File: config.mk
export PLATFORM = ihp-sg13g2
export DESIGN_NAME = lsu_wb_stage
export DESIGN_NICKNAME = d
export VERILOG_FILES = /design/src/rtl/lsu_wb_stage.sv
export SDC_FILE = /design/constraint.sdc
export NUM_CORES = 1
export LEC_CHECK = 0
export BUFFER_PORTS_ARGS = -buffer_cell sg13g2_buf_4
export CAP_MARGIN = 20
export CORE_MARGIN = 20
export CORE_UTILIZATION = 30
export DETAILED_ROUTE_END_ITERATION = 10
export GPL_ROUTABILITY_DRIVEN = 0
export MAX_ROUTING_LAYER = Metal4
export PLACE_DENSITY_LB_ADDON = 0.15
export SYNTH_ARGS = -nofsm -noshare
export SYNTH_HDL_FRONTEND = slang
export SYNTH_SLANG_ARGS = --single-unit
File: constraint.sdc
create_clock -name clk -period 1.5 [get_ports clk]
set_input_delay 0.225 -clock clk [delete_from_list [all_inputs] [get_ports clk]]
set_output_delay 0.225 -clock clk [all_outputs]
set_load 0.02 [all_outputs]
File: src/rtl/lsu_wb_stage.sv
// lsu_wb_stage: memory/writeback stage with a valid/ready dcache
// request channel, a valid-pulse response and the tohost CSR.
// Ports: in_* upstream (valid/ready), dc_req_*/dc_resp_* dcache,
// wb_* registered writeback, csr_out CSR value.
// Option LSU_MISALIGN_TRAP_EN adds misalign_trap; without it a
// misaligned address is truncated to the natural alignment.
module lsu_wb_stage #(
  parameter int          DATA_W   = 32,
  parameter int          ADDR_W   = 32,
  parameter logic [11:0] CSR_ADDR = 12'h51E
) (
  input  logic                clk,
  input  logic                reset,
  input  logic                in_valid,
  output logic                in_ready,
  input  logic [31:0]         in_inst,
  input  logic [ADDR_W-1:0]   in_pc,
  input  logic [DATA_W-1:0]   in_alu,
  input  logic [DATA_W-1:0]   in_store_data,
  input  logic [DATA_W-1:0]   in_rs1,
  output logic                dc_req_valid,
  input  logic                dc_req_ready,
  output logic [ADDR_W-1:0]   dc_req_addr,
  output logic [DATA_W/8-1:0] dc_req_we,
  output logic [DATA_W-1:0]   dc_req_din,
  input  logic                dc_resp_valid,
  input  logic [DATA_W-1:0]   dc_resp_data,
  output logic                wb_valid,
  output logic [4:0]          wb_rd,
  output logic [DATA_W-1:0]   wb_data,
  output logic [DATA_W-1:0]   csr_out
`ifdef LSU_MISALIGN_TRAP_EN
  ,
  output logic                misalign_trap
`endif
);

  localparam int NB    = DATA_W / 8;
  localparam int OFF_W = $clog2(NB);
  localparam logic [1:0] MAX_SZ = 2'(OFF_W);

  typedef enum logic [1:0] {
    IDLE = 2'd0,
    REQ  = 2'd1,
    WAIT = 2'd2
  } state_t;

  state_t state, state_n;

  logic [6:0] opc;
  logic [2:0] f3;
  logic [4:0] rd;
  logic       is_load;
  logic       is_store;
  logic       is_mem;
  logic       is_csr;
  logic       is_jump;
  logic       is_branch;
  logic       accept;
  logic       mem_go;

  logic [1:0]        sz;
  logic [3:0]        lanes;
  logic [OFF_W-1:0]  low_m;
  logic [OFF_W-1:0]  off;
  logic [ADDR_W-1:0] ea;
  logic [NB-1:0]     base_m;
  logic [NB-1:0]     we_n;
  logic [DATA_W-1:0] din_n;
  logic [DATA_W-1:0] pc4;

  logic [ADDR_W-1:0] req_addr;
  logic [NB-1:0]     req_we;
  logic [DATA_W-1:0] req_din;
  logic              req_load;
  logic [1:0]        ld_sz;
  logic              ld_uns;
  logic [OFF_W-1:0]  ld_off;
  logic [4:0]        ld_rd;

  logic [DATA_W-1:0] sh;
  logic [6:0]        bits;
  logic              msb;
  logic [DATA_W-1:0] ld_val;
  logic [DATA_W-1:0] csr_q;

  assign opc = in_inst[6:0];
  assign f3  = in_inst[14:12];
  assign rd  = in_inst[11:7];

  assign is_load   = (opc == 7'b0000011);
  assign is_store  = (opc == 7'b0100011);
  assign is_mem    = is_load || is_store;
  assign is_branch = (opc == 7'b1100011);
  assign is_jump   = (opc == 7'b1101111)
                  || (opc == 7'b1100111);
  assign is_csr    = (opc == 7'b1110011)
                  && (in_inst[31:20] == CSR_ADDR)
                  && (f3[1:0] == 2'b01);

  assign accept = in_valid && in_ready;

  // Access size, clamped to the data path width.
  assign sz    = (f3[1:0] > MAX_SZ) ? MAX_SZ : f3[1:0];
  assign lanes = 4'd1 << sz;
  assign low_m = OFF_W'(lanes - 4'd1);
  assign ea    = ADDR_W'(in_alu);
  assign off   = ea[OFF_W-1:0] & ~low_m;
  assign pc4   = DATA_W'(in_pc) + DATA_W'(4);

`ifdef LSU_MISALIGN_TRAP_EN
  logic misal;
  assign misal  = |(ea[OFF_W-1:0] & low_m);
  assign mem_go = is_mem && !misal;
`else
  assign mem_go = is_mem;
`endif

  always_comb begin
    base_m = '0;
    for (int i = 0; i < NB; i++) begin
      base_m[i] = (4'(i) < lanes);
    end
  end

  assign we_n  = base_m << off;
  assign din_n = in_store_data << {off, 3'b000};

  always_ff @(posedge clk or negedge reset) begin
    if (!reset) begin
      state <= IDLE;
    end else begin
      state <= state_n;
    end
  end

  always_comb begin
    state_n = state;
    unique case (state)
      IDLE: if (accept && mem_go) state_n = REQ;
      REQ: begin
        if (dc_req_ready) begin
          state_n = req_load ? WAIT : IDLE;
        end
      end
      WAIT: if (dc_resp_valid) state_n = IDLE;
      default: state_n = IDLE;
    endcase
  end

  always_comb begin
    in_ready     = (state == IDLE);
    dc_req_valid = (state == REQ);
    dc_req_we    = dc_req_valid ? req_we : '0;
    dc_req_addr  = req_addr;
    dc_req_din   = req_din;
  end

  always_ff @(posedge clk or negedge reset) begin
    if (!reset) begin
      req_addr <= '0;
      req_we   <= '0;
      req_din  <= '0;
      req_load <= 1'b0;
      ld_sz    <= '0;
      ld_uns   <= 1'b0;
      ld_off   <= '0;
      ld_rd    <= '0;
    end else if (accept && mem_go) begin
      req_addr <= {ea[ADDR_W-1:OFF_W],
                   {OFF_W{1'b0}}};
      req_we   <= is_store ? we_n : '0;
      req_din  <= din_n;
      req_load <= is_load;
      ld_sz    <= sz;
      ld_uns   <= f3[2];
      ld_off   <= off;
      ld_rd    <= rd;
    end
  end

  assign sh   = dc_resp_data >> {ld_off, 3'b000};
  assign bits = 7'd8 << ld_sz;

  always_comb begin
    msb = 1'b0;
    unique case (1'b1)
      ld_sz == 2'd0: msb = sh[7];
      ld_sz == 2'd1: msb = sh[15];
      ld_sz == 2'd2: msb = sh[31];
      default:       msb = sh[DATA_W-1];
    endcase
  end

  always_comb begin
    ld_val = '0;
    for (int i = 0; i < DATA_W; i++) begin
      ld_val[i] = (i < int'(bits)) ? sh[i]
                : (msb & ~ld_uns);
    end
  end

  always_ff @(posedge clk or negedge reset) begin
    if (!reset) begin
      wb_valid <= 1'b0;
      wb_rd    <= '0;
      wb_data  <= '0;
    end else begin
      wb_valid <= 1'b0;
      if (accept && !is_mem) begin
        wb_valid <= (rd != 5'd0) && !is_branch;
        wb_rd    <= rd;
        // CSR swap returns the old value.
        wb_data  <= is_jump ? pc4
                  : is_csr  ? csr_q
                  : in_alu;
      end else if (state == WAIT
                   && dc_resp_valid) begin
        wb_valid <= (ld_rd != 5'd0);
        wb_rd    <= ld_rd;
        wb_data  <= ld_val;
      end
    end
  end

  always_ff @(posedge clk or negedge reset) begin
    if (!reset) begin
      csr_q <= '0;
    end else if (accept && is_csr) begin
      csr_q <= f3[2] ? DATA_W'(in_inst[19:15])
                     : in_rs1;
    end
  end

  assign csr_out = csr_q;

`ifdef LSU_MISALIGN_TRAP_EN
  always_ff @(posedge clk or negedge reset) begin
    if (!reset) begin
      misalign_trap <= 1'b0;
    end else begin
      misalign_trap <= accept && is_mem && misal;
    end
  end
`endif

endmodule

==> out/results.md, run 1 <==
| Parameter | Value |
|---|---|
| Critical path start-end classification | flop to primary output |
| Deepest level of the CTS H-tree | 5 |
| Syn Inst Count | 900 |
| Clock Tree Buf Depth | 3 |
| TritonCTS Buffers | 49 |
| Total power per unit cell area | 548.7 nW/um^2 |
| I/O pin count | 337 |
| Fillers | 2948 |
| Sum of routed wire segments on Metal2 | 25.48 mm |
| Total count of max-transition violations in the final report | 0 |
| Total of buffers placed on input and output ports | 334 |
| CORE AREA | 49360 um^2 |
| Floorplan die area | 70580 um^2 |
| Tapcells inserted | 0 |
| Clock Skews | 9.334 ps |
| DIE HEIGHT | 265.7 um |
| Cell-by-cell trace of the critical path | nor2b_1 -> inv_1 -> nor2_1 -> buf_4 |
| Core occupancy in the finished layout | 46.46% |
| Sequential share of the synthesized area | 47.78% |
| Routed wirelength normalized by instance count | 36.60 um |
| Power share of the combinational group | 15.1% |
| Die Width | 265.7 um |
| Hold crit path type | input port to flop |
| Routed wire length | 51.46 mm |
| Insertion delay of the later-clocked pin in the worst-skew pair | 370 ps |
| # setup viols final | 0 |
| Number of diodes added for antenna fixing | 0 |
| Final worst-path cycle share | 88.78% |
| Flip-flop cell with the highest count after synthesis | sg13g2_dfrbpq_1 |
| Syn_area_per_cell | 16.98 um^2 |
| Initial cell density of the core | 30.96% |
| Final Critical Period | 1332 ps |
| Syn-to-layout area delta | 50.09% |
| TritonCTS clock tree | built |
| Commonest cells after routing, fill and taps aside | 346 x sg13g2_buf_4, 148 x sg13g2_dfrbpq_1, 128 x sg13g2_o21ai_1 |
| Vias per inst | 5.878 |
| Clock power share | 37.1% |
| DRC viols | 0 |
| Placed wire-length estimate after detailed placement | 44.05 mm |
| GRT overflow | 0 |
| Lkg Pwr | 1.841 uW |
| # nets final | 1594 |
| Most common library cell in the layout ignoring fill and taps | sg13g2_buf_4 |
| Slowest cell on the critical path | sg13g2_dfrbpq_1 |
| Warnings from Yosys | 1 |
| Maximum fanout along the worst path | 5 |
| Count of clock tree sinks | 149 |
| Setup bufs post-CTS | 0 |
| Net switching power figure | 2535 uW |
| Distinct cell type count after synthesis | 34 |
| DRT Pass-1 Iters | 4 |
| Setup TNS | 0 ps |
| Global-route wire length before repair | 72.07 mm |
| Antenna Nets Post-Route | 0 |
| Violations in the final reports | max-fanout violations |
| Peak clock frequency supported by timing | 750.9 MHz |
| Largest net degree at the start of global routing | 17 |
| Final Hold Fails | 0 |
| Number of cell rows | 58 |
| Total of flip-flops plus latches after synthesis | 149 |
| Maximum ir drop on the vdd rail | 9142 uV |
| Switching share of power | 20.15% |
| Clock transition at the registers of the reported paths | 30 ps |
| Post-Syn Area | 15280 um^2 |
| CTS root buf | sg13g2_buf_8 |
| CP Data Arrival Time | 1110 ps |
| Number of max-fanout violations in the final report | 1 |
| Total global-route track usage | 13.01% |
| RSZ-0062 raised after global routing | no |
| Result of the run | complete, but fails checks |
| Data required time at the worst endpoint | 1270 ps |
| Worst Setup End Kind | primary output |
| Setup crit start kind | flop |
| Worst slew slack as a fraction of its limit | 87.57% |
| DRC violation total after the first TritonRoute iteration | 377 |
| Routed length on Metal4 | 665 um |
| Portion of total power attributed to sequential cells | 47.9% |
| Fraction of final layout cells sized beyond drive strength 1 | 32.50% |
| Metal3 layer wire length in the routed design | 25.31 mm |
| Initial antenna violation count | 0 |
| Transition time of the tightest slew-check pin | 311.6 ps |
| Max_cap viols | 0 |
| Number of global-route vias before repair | 9146 |
| Pint | 10050 uW |
| Critical Path Max Stage Delay | 190 ps |
| Vias after detailed routing | 8264 |
## final timing paths
path	to	from	cells after the start	slack [ps]
worst max-delay path	dc_req_we[2]	state[0]$_DFFE_PN0P_	4	170
worst min-delay path	dc_req_din[0]$_DFFE_PN0P_	in_store_data[0]	3	30
worst max register to register	wb_data[17]$_DFFE_PN0P_	ld_off[0]$_DFFE_PN0P_	6	180
worst min register to register	dc_req_din[23]$_DFFE_PN0P_	dc_req_din[23]$_DFFE_PN0P_	2	280
max in group asynchronous	dc_req_din[11]$_DFFE_PN0P_	reset	4	930
min in group asynchronous	dc_req_addr[19]$_DFFE_PN0P_	reset	2	220
## metal layers
| layer | track usage, % | share of wire, % | vias up |
|---|---|---|---|
| Metal1 | - | - | 4277 |
| Metal2 | 21.20 | 50 | 3882 |
| Metal3 | 16.79 | 49 | 105 |
| Metal4 | 0.03691 | 1.3 | 0 |
| Metal5 | - | 0 | - |
## power by group through the flow
stage	sequential [uW]	clock, uW	combinational, uW
5_1_grt	6060	4900	2040
3_5_place_dp	6070	0	1880
6_report	6020	4660	1890
3_3_place_gp	6070	0	1880
4_1_cts	6030	4710	1910
2_1_floorplan	6210	0	589
## timing repair
item                                    CTS  global route
hold buffers                              9             6
endpoints found under the setup margin    0             3
hold endpoints to repair                  9             6
gates resized for setup                   0             2
## cells by family (layout without fill, tap and decap cells)
group,count (synthesis),count (layout),synth area share (%)
AOI/OAI and AO/OA,202,202,13.15
xor gates and xnor gates,24,24,2.280
buffers and inverters,106,611,5.368
DFF,149,149,47.78
muxes,120,120,14.25
other,1,2,0.04750
and+or+nand+nor,298,298,17.12
## state kept, by name, summed over array words and instances, names as in the netlist
name	flops
csr_out	32
dc_req_addr	30
dc_req_din	32
ld_off	2
ld_rd	5
ld_sz	2
ld_uns	1
req_load	1
req_we	4
state	2
wb_data	32
wb_rd	5
wb_valid	1
## Yosys cell counts, drive strengths merged (13+ instances only)
cell | count | share of area, %
o21ai | 128 | 7.6
xnor2 | 13 | 1.2
nor2b | 21 | 1.2
or2 | 19 | 1.1
dfrbpq | 149 | 48
nand4 | 13 | 0.93
nor3 | 18 | 1.2
a221oi | 24 | 2.3
buf | 72 | 4.2
nor2 | 33 | 1.6
a22oi | 20 | 1.4
nand2 | 90 | 4.3
a21oi | 27 | 1.6
inv | 34 | 1.2
mux2 | 120 | 14
nand3 | 34 | 2.0
nand2b | 44 | 2.6
## worst max-delay path, delay by kind of cell (launching register included)
kind,cells,cell delay [ps]
buffers and inverters,2,280
DFF,1,190
and+or+nand+nor,2,270
## metrics by stage
step                area, um^2  worst slack [ps]  hold slack [ps]  std cells  total power, uW
finish                   22930             168.3            28.64       1406            12580
global route             22930             27.70           0.1368       1406            12990
CTS                      22830             84.13           0.7843       1400            12650
detailed placement       21120            -135.8            278.8       1331             7950
global placement         21120            -162.2            273.2       1331             7945
floorplan                15290             87.16            262.8        901             6803
## cell type report
cell class                      count  area, um^2  area share, %
Clock buffer                       49        1504          6.559
Multi-Input combinational cell    644        7152          31.19
Clock inverter                     11       59.88         0.2611
Timing Repair Buffer              517        6715          29.28
Tie cell                            2       14.52        0.06330
Inverter                           34       185.1         0.8070
Sequential cell                   149        7301          31.84
Note: power is estimated with default switching activity, not from simulation.
==> inputs of run 2 (changes only) <==
--- a/config.mk
+++ b/config.mk
@@ -12,7 +12,6 @@
 export DETAILED_ROUTE_END_ITERATION = 10
 export GPL_ROUTABILITY_DRIVEN = 0
 export MAX_ROUTING_LAYER = Metal4
-export PLACE_DENSITY_LB_ADDON = 0.15
 export SYNTH_ARGS = -nofsm -noshare
 export SYNTH_HDL_FRONTEND = slang
 export SYNTH_SLANG_ARGS = --single-unit
==> out/results.md, run 2 (same netlist as run 1, synthesis figures left out) <==
| Parameter | Value |
|---|---|
| Result of the run | complete, but fails checks |
| Violations in the final reports | max-fanout violations |
| Total power per unit cell area | 551.9 nW/um^2 |
| Setup crit start kind | flop |
| Register area | 7299 um^2 |
| Number of max-fanout violations in the final report | 1 |
| Worst Setup End Kind | flop |
| Final Critical Period | 1372 ps |
| Tapcells inserted | 0 |
| Cell depth of the worst min-delay path | 2 |
| Setup bufs post-CTS | 0 |
| CP Data Arrival Time | 1610 ps |
| Pint | 10020 uW |
| Clock transition at the registers of the reported paths | 30 ps |
| R2R depth | 8 |
| Initial cell density of the core | 30.96% |
| Floorplan die area | 70580 um^2 |
| Portion of total power attributed to sequential cells | 48.2% |
| # setup viols final | 0 |
| Largest net degree at the start of global routing | 17 |
| Post-Layout Cell Count | 1389 |
| Count of clock tree sinks | 149 |
| Number of cell rows | 58 |
| DP Worst Slack | -51.09 ps |
| Insertion delay of the later-clocked pin in the worst-skew pair | 370 ps |
| Critical path start-end classification | flop to flop |
| RSZ-0062 raised after global routing | no |
| Number of placed cells counting well taps | 1322 |
| Most common library cell in the layout ignoring fill and taps | sg13g2_buf_4 |
| Switching share of power | 19.81% |
| Final Hold Fails | 0 |
| Die Width | 265.7 um |
| Net switching power figure | 2475 uW |
| Worst slew slack as a fraction of its limit | 89.00% |
| Clock power share | 36.9% |
| Total global-route track usage | 12.49% |
| Data required time at the worst endpoint | 1740 ps |
| CORE AREA | 49360 um^2 |
| DRT Pass-1 Iters | 4 |
| DRC viols | 0 |
| Deepest level of the CTS H-tree | 5 |
| Vias per inst | 5.986 |
| Final worst-path cycle share | 91.43% |
| Commonest cells after routing, fill and taps aside | 350 x sg13g2_buf_4, 149 x sg13g2_dfrbpq_1, 128 x sg13g2_o21ai_1 |
| Final setup slack of the worst path | 128.5 ps |
| TritonCTS clock tree | built |
| Antenna Nets Post-Route | 0 |
| GRT overflow | 0 |
| CTS root buf | sg13g2_buf_8 |
| Total count of max-transition violations in the final report | 0 |
| Fraction of final layout cells sized beyond drive strength 1 | 31.17% |
| Syn-to-layout area delta | 48.19% |
| Routed wire length | 49.61 mm |
| Power share of the combinational group | 15.0% |
| Number of diodes added for antenna fixing | 0 |
| Maximum ir drop on the vdd rail | 9286 uV |
| Fillers | 2920 |
| Hold crit path type | input port to flop |
| Max_cap viols | 0 |
| Number of global-route vias before repair | 8794 |
| Clock Skews | 8.991 ps |
| Routed wirelength normalized by instance count | 35.72 um |
| Global-route wire length before repair | 69.29 mm |
| Lkg Pwr | 1.861 uW |
| Clock Tree Buf Depth | 3 |
| DIE HEIGHT | 265.7 um |
| I/O pin count | 337 |
| Placed wire-length estimate after detailed placement | 42.86 mm |
| TritonCTS Buffers | 49 |
| DRC violation total after the first TritonRoute iteration | 406 |
| Area of the multi-input gates | 7152 um^2 |
| # nets final | 1577 |
| Peak clock frequency supported by timing | 729.1 MHz |
| Maximum fanout along the worst path | 8 |
| Total of buffers placed on input and output ports | 334 |
| Vias after detailed routing | 8314 |
| Transition time of the tightest slew-check pin | 275.8 ps |
| Initial antenna violation count | 0 |
| Setup TNS | 0 ps |
==> run 2: changes by cell type in the layout (fill, tap and decap cells not counted), sizes merged <==
cell / delta
buf: -9
dlygate4sd3: -8
==> run 2: cell type report <==
type / count / area share, %
clock inverters: 11 / 0.2644
inverters: 34 / 0.8174
repair buffers: 500 / 28.38
multi-input cells: 644 / 31.59
clock buffers: 49 / 6.643
flip-flops and latches: 149 / 32.24
tie cells: 2 / 0.06411
==> run 2: final timing paths <==
check / slack (ps) / to / startpoint
max: 130 / wb_data[2]$_DFFE_PN0P_ / ld_off[0]$_DFFE_PN0P_
min: 20 / state[0]$_DFFE_PN0P_ / dc_req_ready
max reg2reg: 130 / wb_data[2]$_DFFE_PN0P_ / ld_off[0]$_DFFE_PN0P_
min reg2reg: 280 / req_load$_DFFE_PN0P_ / req_load$_DFFE_PN0P_
max in group asynchronous: 850 / dc_req_din[27]$_DFFE_PN0P_ / reset
min in group asynchronous: 220 / wb_data[10]$_DFFE_PN0P_ / reset
==> run 2: metal layers <==
metal / global-route usage [%] / wire length (um) / up-vias
Metal1: - / - / 4254
Metal2: 21.72 / 25850 / 3913
Metal3: 14.96 / 22580 / 147
Metal4: 0.1538 / 1178 / 0
Metal5: - / 0 / -
==> run 2: critical path: stages (launching register included) <==
cell             delay (ps)
sg13g2_dfrbpq_1         240
sg13g2_buf_4            150
sg13g2_buf_1            140
sg13g2_buf_2            140
sg13g2_a21oi_1           90
sg13g2_o21ai_1          190
sg13g2_mux2_1           150
sg13g2_o21ai_1           60
sg13g2_a21oi_1           70
==> run 2: stage by stage <==
step	total power (uW)	cell area (um^2)	util, %	hold WS [ps]
after floorplan	6803	15290	-	262.8
after global placement	7913	20950	42.46	272.4
after detailed placement	7926	20950	42.46	277.6
after CTS	12540	22630	45.86	0.1001
after global routing	12880	22640	45.88	0.3151
final	12500	22640	45.88	20.45
==> run 2: power groups by stage <==
stage / clock network [uW] / registers (uW) / logic [uW]
final: 4610 / 6020 / 1870
after floorplan: 0 / 6210 / 589
after global routing: 4820 / 6050 / 2010
after detailed placement: 0 / 6060 / 1870
after CTS: 4630 / 6020 / 1890
after global placement: 0 / 6060 / 1860
==> run 2: what timing repair did <==
action / in CTS / in global routing
endpoints found under the hold margin: 7 / 0
endpoints found under the setup margin: 0 / 3
hold buffers: 7 / 0
gates resized for setup: 0 / 3
==> inputs of run 3 (changes only) <==
--- a/config.mk
+++ b/config.mk
@@ -7,7 +7,6 @@
 export LEC_CHECK = 0
 export BUFFER_PORTS_ARGS = -buffer_cell sg13g2_buf_4
 export CAP_MARGIN = 20
-export CORE_MARGIN = 20
 export CORE_UTILIZATION = 30
 export DETAILED_ROUTE_END_ITERATION = 10
 export GPL_ROUTABILITY_DRIVEN = 0
==> out/results.md, run 3 (same netlist as run 1, synthesis figures left out) <==
| Parameter | Value |
|---|---|
| Slowest cell on the critical path | sg13g2_nand2_1 |
| Maximum ir drop on the vdd rail | 8441 uV |
| Maximum fanout along the worst path | 7 |
| I/O pin count | 337 |
| Global-route wire length before repair | 70.77 mm |
| CORE AREA | 50210 um^2 |
| Syn-to-layout area delta | 48.02% |
| Max_cap viols | 0 |
| DRC viols | 0 |
| Lkg Pwr | 1.916 uW |
| CP most frequent cell | sg13g2_o21ai_1 |
| Core occupancy in the finished layout | 45.05% |
| CP Data Arrival Time | 1630 ps |
| Clock transition at the registers of the reported paths | 30 ps |
| # nets final | 1571 |
| Vias after detailed routing | 8326 |
| Number of diodes added for antenna fixing | 0 |
| Data required time at the worst endpoint | 1730 ps |
| Routed length on Metal4 | 1.562 mm |
| Final Hold Fails | 0 |
| Number of cell rows | 59 |
| # setup viols final | 0 |
| Insertion delay of the later-clocked pin in the worst-skew pair | 370 ps |
| Hold crit path type | input port to flop |
| Routed wire length | 49.36 mm |
| DP Worst Slack | -128.1 ps |
| Final setup slack of the worst path | 105.2 ps |
| Placed wire-length estimate after detailed placement | 42.28 mm |
| R2R depth | 8 |
| DRT Pass-1 Iters | 4 |
| Final-layout worst hold slack | 28.36 ps |
| Result of the run | complete, but fails checks |
| Routed wirelength normalized by instance count | 35.69 um |
| Cell depth of the worst min-delay path | 2 |
| Final Critical Period | 1395 ps |
| Cell-by-cell trace of the critical path | nor2_1 -> nand2_1 -> o21ai_1 -> buf_4 -> buf_1 -> nand4_1 -> o21ai_1 -> a221oi_1 |
| DIE HEIGHT | 260.7 um |
| Peak clock frequency supported by timing | 717.0 MHz |
| Worst Setup End Kind | flop |
| Area of the multi-input gates | 7152 um^2 |
| Setup bufs post-CTS | 0 |
| Violations in the final reports | max-fanout violations |
| Commonest cells after routing, fill and taps aside | 353 x sg13g2_buf_4, 148 x sg13g2_dfrbpq_1, 128 x sg13g2_o21ai_1 |
| Worst slew slack as a fraction of its limit | 87.89% |
| Antenna Nets Post-Route | 0 |
| Transition time of the tightest slew-check pin | 303.7 ps |
| Fraction of final layout cells sized beyond drive strength 1 | 32.25% |
| Total of buffers placed on input and output ports | 334 |
| Metal3 layer wire length in the routed design | 22.73 mm |
| Die Width | 260.7 um |
| Total power per unit cell area | 554.2 nW/um^2 |
| Clock Tree Buf Depth | 3 |
| DRC violation total after the first TritonRoute iteration | 550 |
| Largest net degree at the start of global routing | 17 |
| Register area | 7301 um^2 |
| Floorplan die area | 67950 um^2 |
| Count of clock tree sinks | 149 |
| RSZ-0062 raised after global routing | no |
| Total global-route track usage | 13.06% |
| TritonCTS Buffers | 49 |
| Most common library cell in the layout ignoring fill and taps | sg13g2_buf_4 |
| Final worst-path cycle share | 92.99% |
| Sum of routed wire segments on Metal2 | 25.06 mm |
| GRT overflow | 0 |
| Critical path start-end classification | flop to flop |
| Setup crit start kind | flop |
| Vias per inst | 6.020 |
| Number of global-route vias before repair | 8810 |
| Tapcells inserted | 0 |
| Initial antenna violation count | 0 |
| TritonCTS clock tree | built |
| Initial cell density of the core | 30.43% |
| Deepest level of the CTS H-tree | 5 |
| Clock Skews | 10.01 ps |
| Number of max-fanout violations in the final report | 1 |
| Critical Path Max Stage Delay | 210 ps |
| Total Power | 12530 uW |
| Fillers | 2981 |
| Total count of max-transition violations in the final report | 0 |
| CTS root buf | sg13g2_buf_8 |
## run 3: final timing paths
kind | start | end | slack (ps)
min in group asynchronous | reset | wb_data[3]$_DFFE_PN0P_ | 90
min reg2reg | req_load$_DFFE_PN0P_ | req_load$_DFFE_PN0P_ | 280
max reg2reg | state[0]$_DFFE_PN0P_ | wb_data[24]$_DFFE_PN0P_ | 110
max in group asynchronous | reset | wb_data[21]$_DFFE_PN0P_ | 930
min | dc_req_ready | state[0]$_DFFE_PN0P_ | 30
max | state[0]$_DFFE_PN0P_ | wb_data[24]$_DFFE_PN0P_ | 110
## run 3: power by group
part           switching (uW)  internal, uW
clock                    1460          3180
sequential                164          5860
combinational             889           983
## run 3: area by class of cell
| class | count | share of cell area (%) |
|---|---|---|
| Inverter | 34 | 0.8183 |
| Timing Repair Buffer | 494 | 28.30 |
| Tie cell | 2 | 0.06418 |
| Sequential cell | 149 | 32.28 |
| Multi-Input combinational cell | 644 | 31.62 |
| Clock buffer | 49 | 6.651 |
| Clock inverter | 11 | 0.2647 |
## run 3: metal layers
metal	track usage (%)	part of all wire (%)
Metal5	-	0
Metal2	22.89	51
Metal3	15.50	46
Metal4	0.1081	3.2
## run 3: stage by stage
| step | instances | setup TNS (ps) | instance area (um^2) |
|---|---|---|---|
| finish | 1383 | 0 | 22620 |
| global route | 1383 | 0 | 22620 |
| CTS | 1381 | 0 | 22580 |
| detailed placement | 1320 | -1190 | 21000 |
| global placement | 1320 | -682.4 | 21000 |
| floorplan | 901 | 0 | 15290 |
## run 3: worst max-delay path: cells and delay by family, from the launching register on
family	cells	cell delay (ps)
AO/OA/AOI/OAI	3	310
buffers and inverters	2	300
flip-flops	1	180
AND/OR/NAND/NOR	3	470
## run 3: timing repair
action                                  in CTS  in global routing
hold endpoints to repair                     1                  2
endpoints found under the setup margin       0                  8
hold buffers                                 1                  2
resized for setup                            0                  3
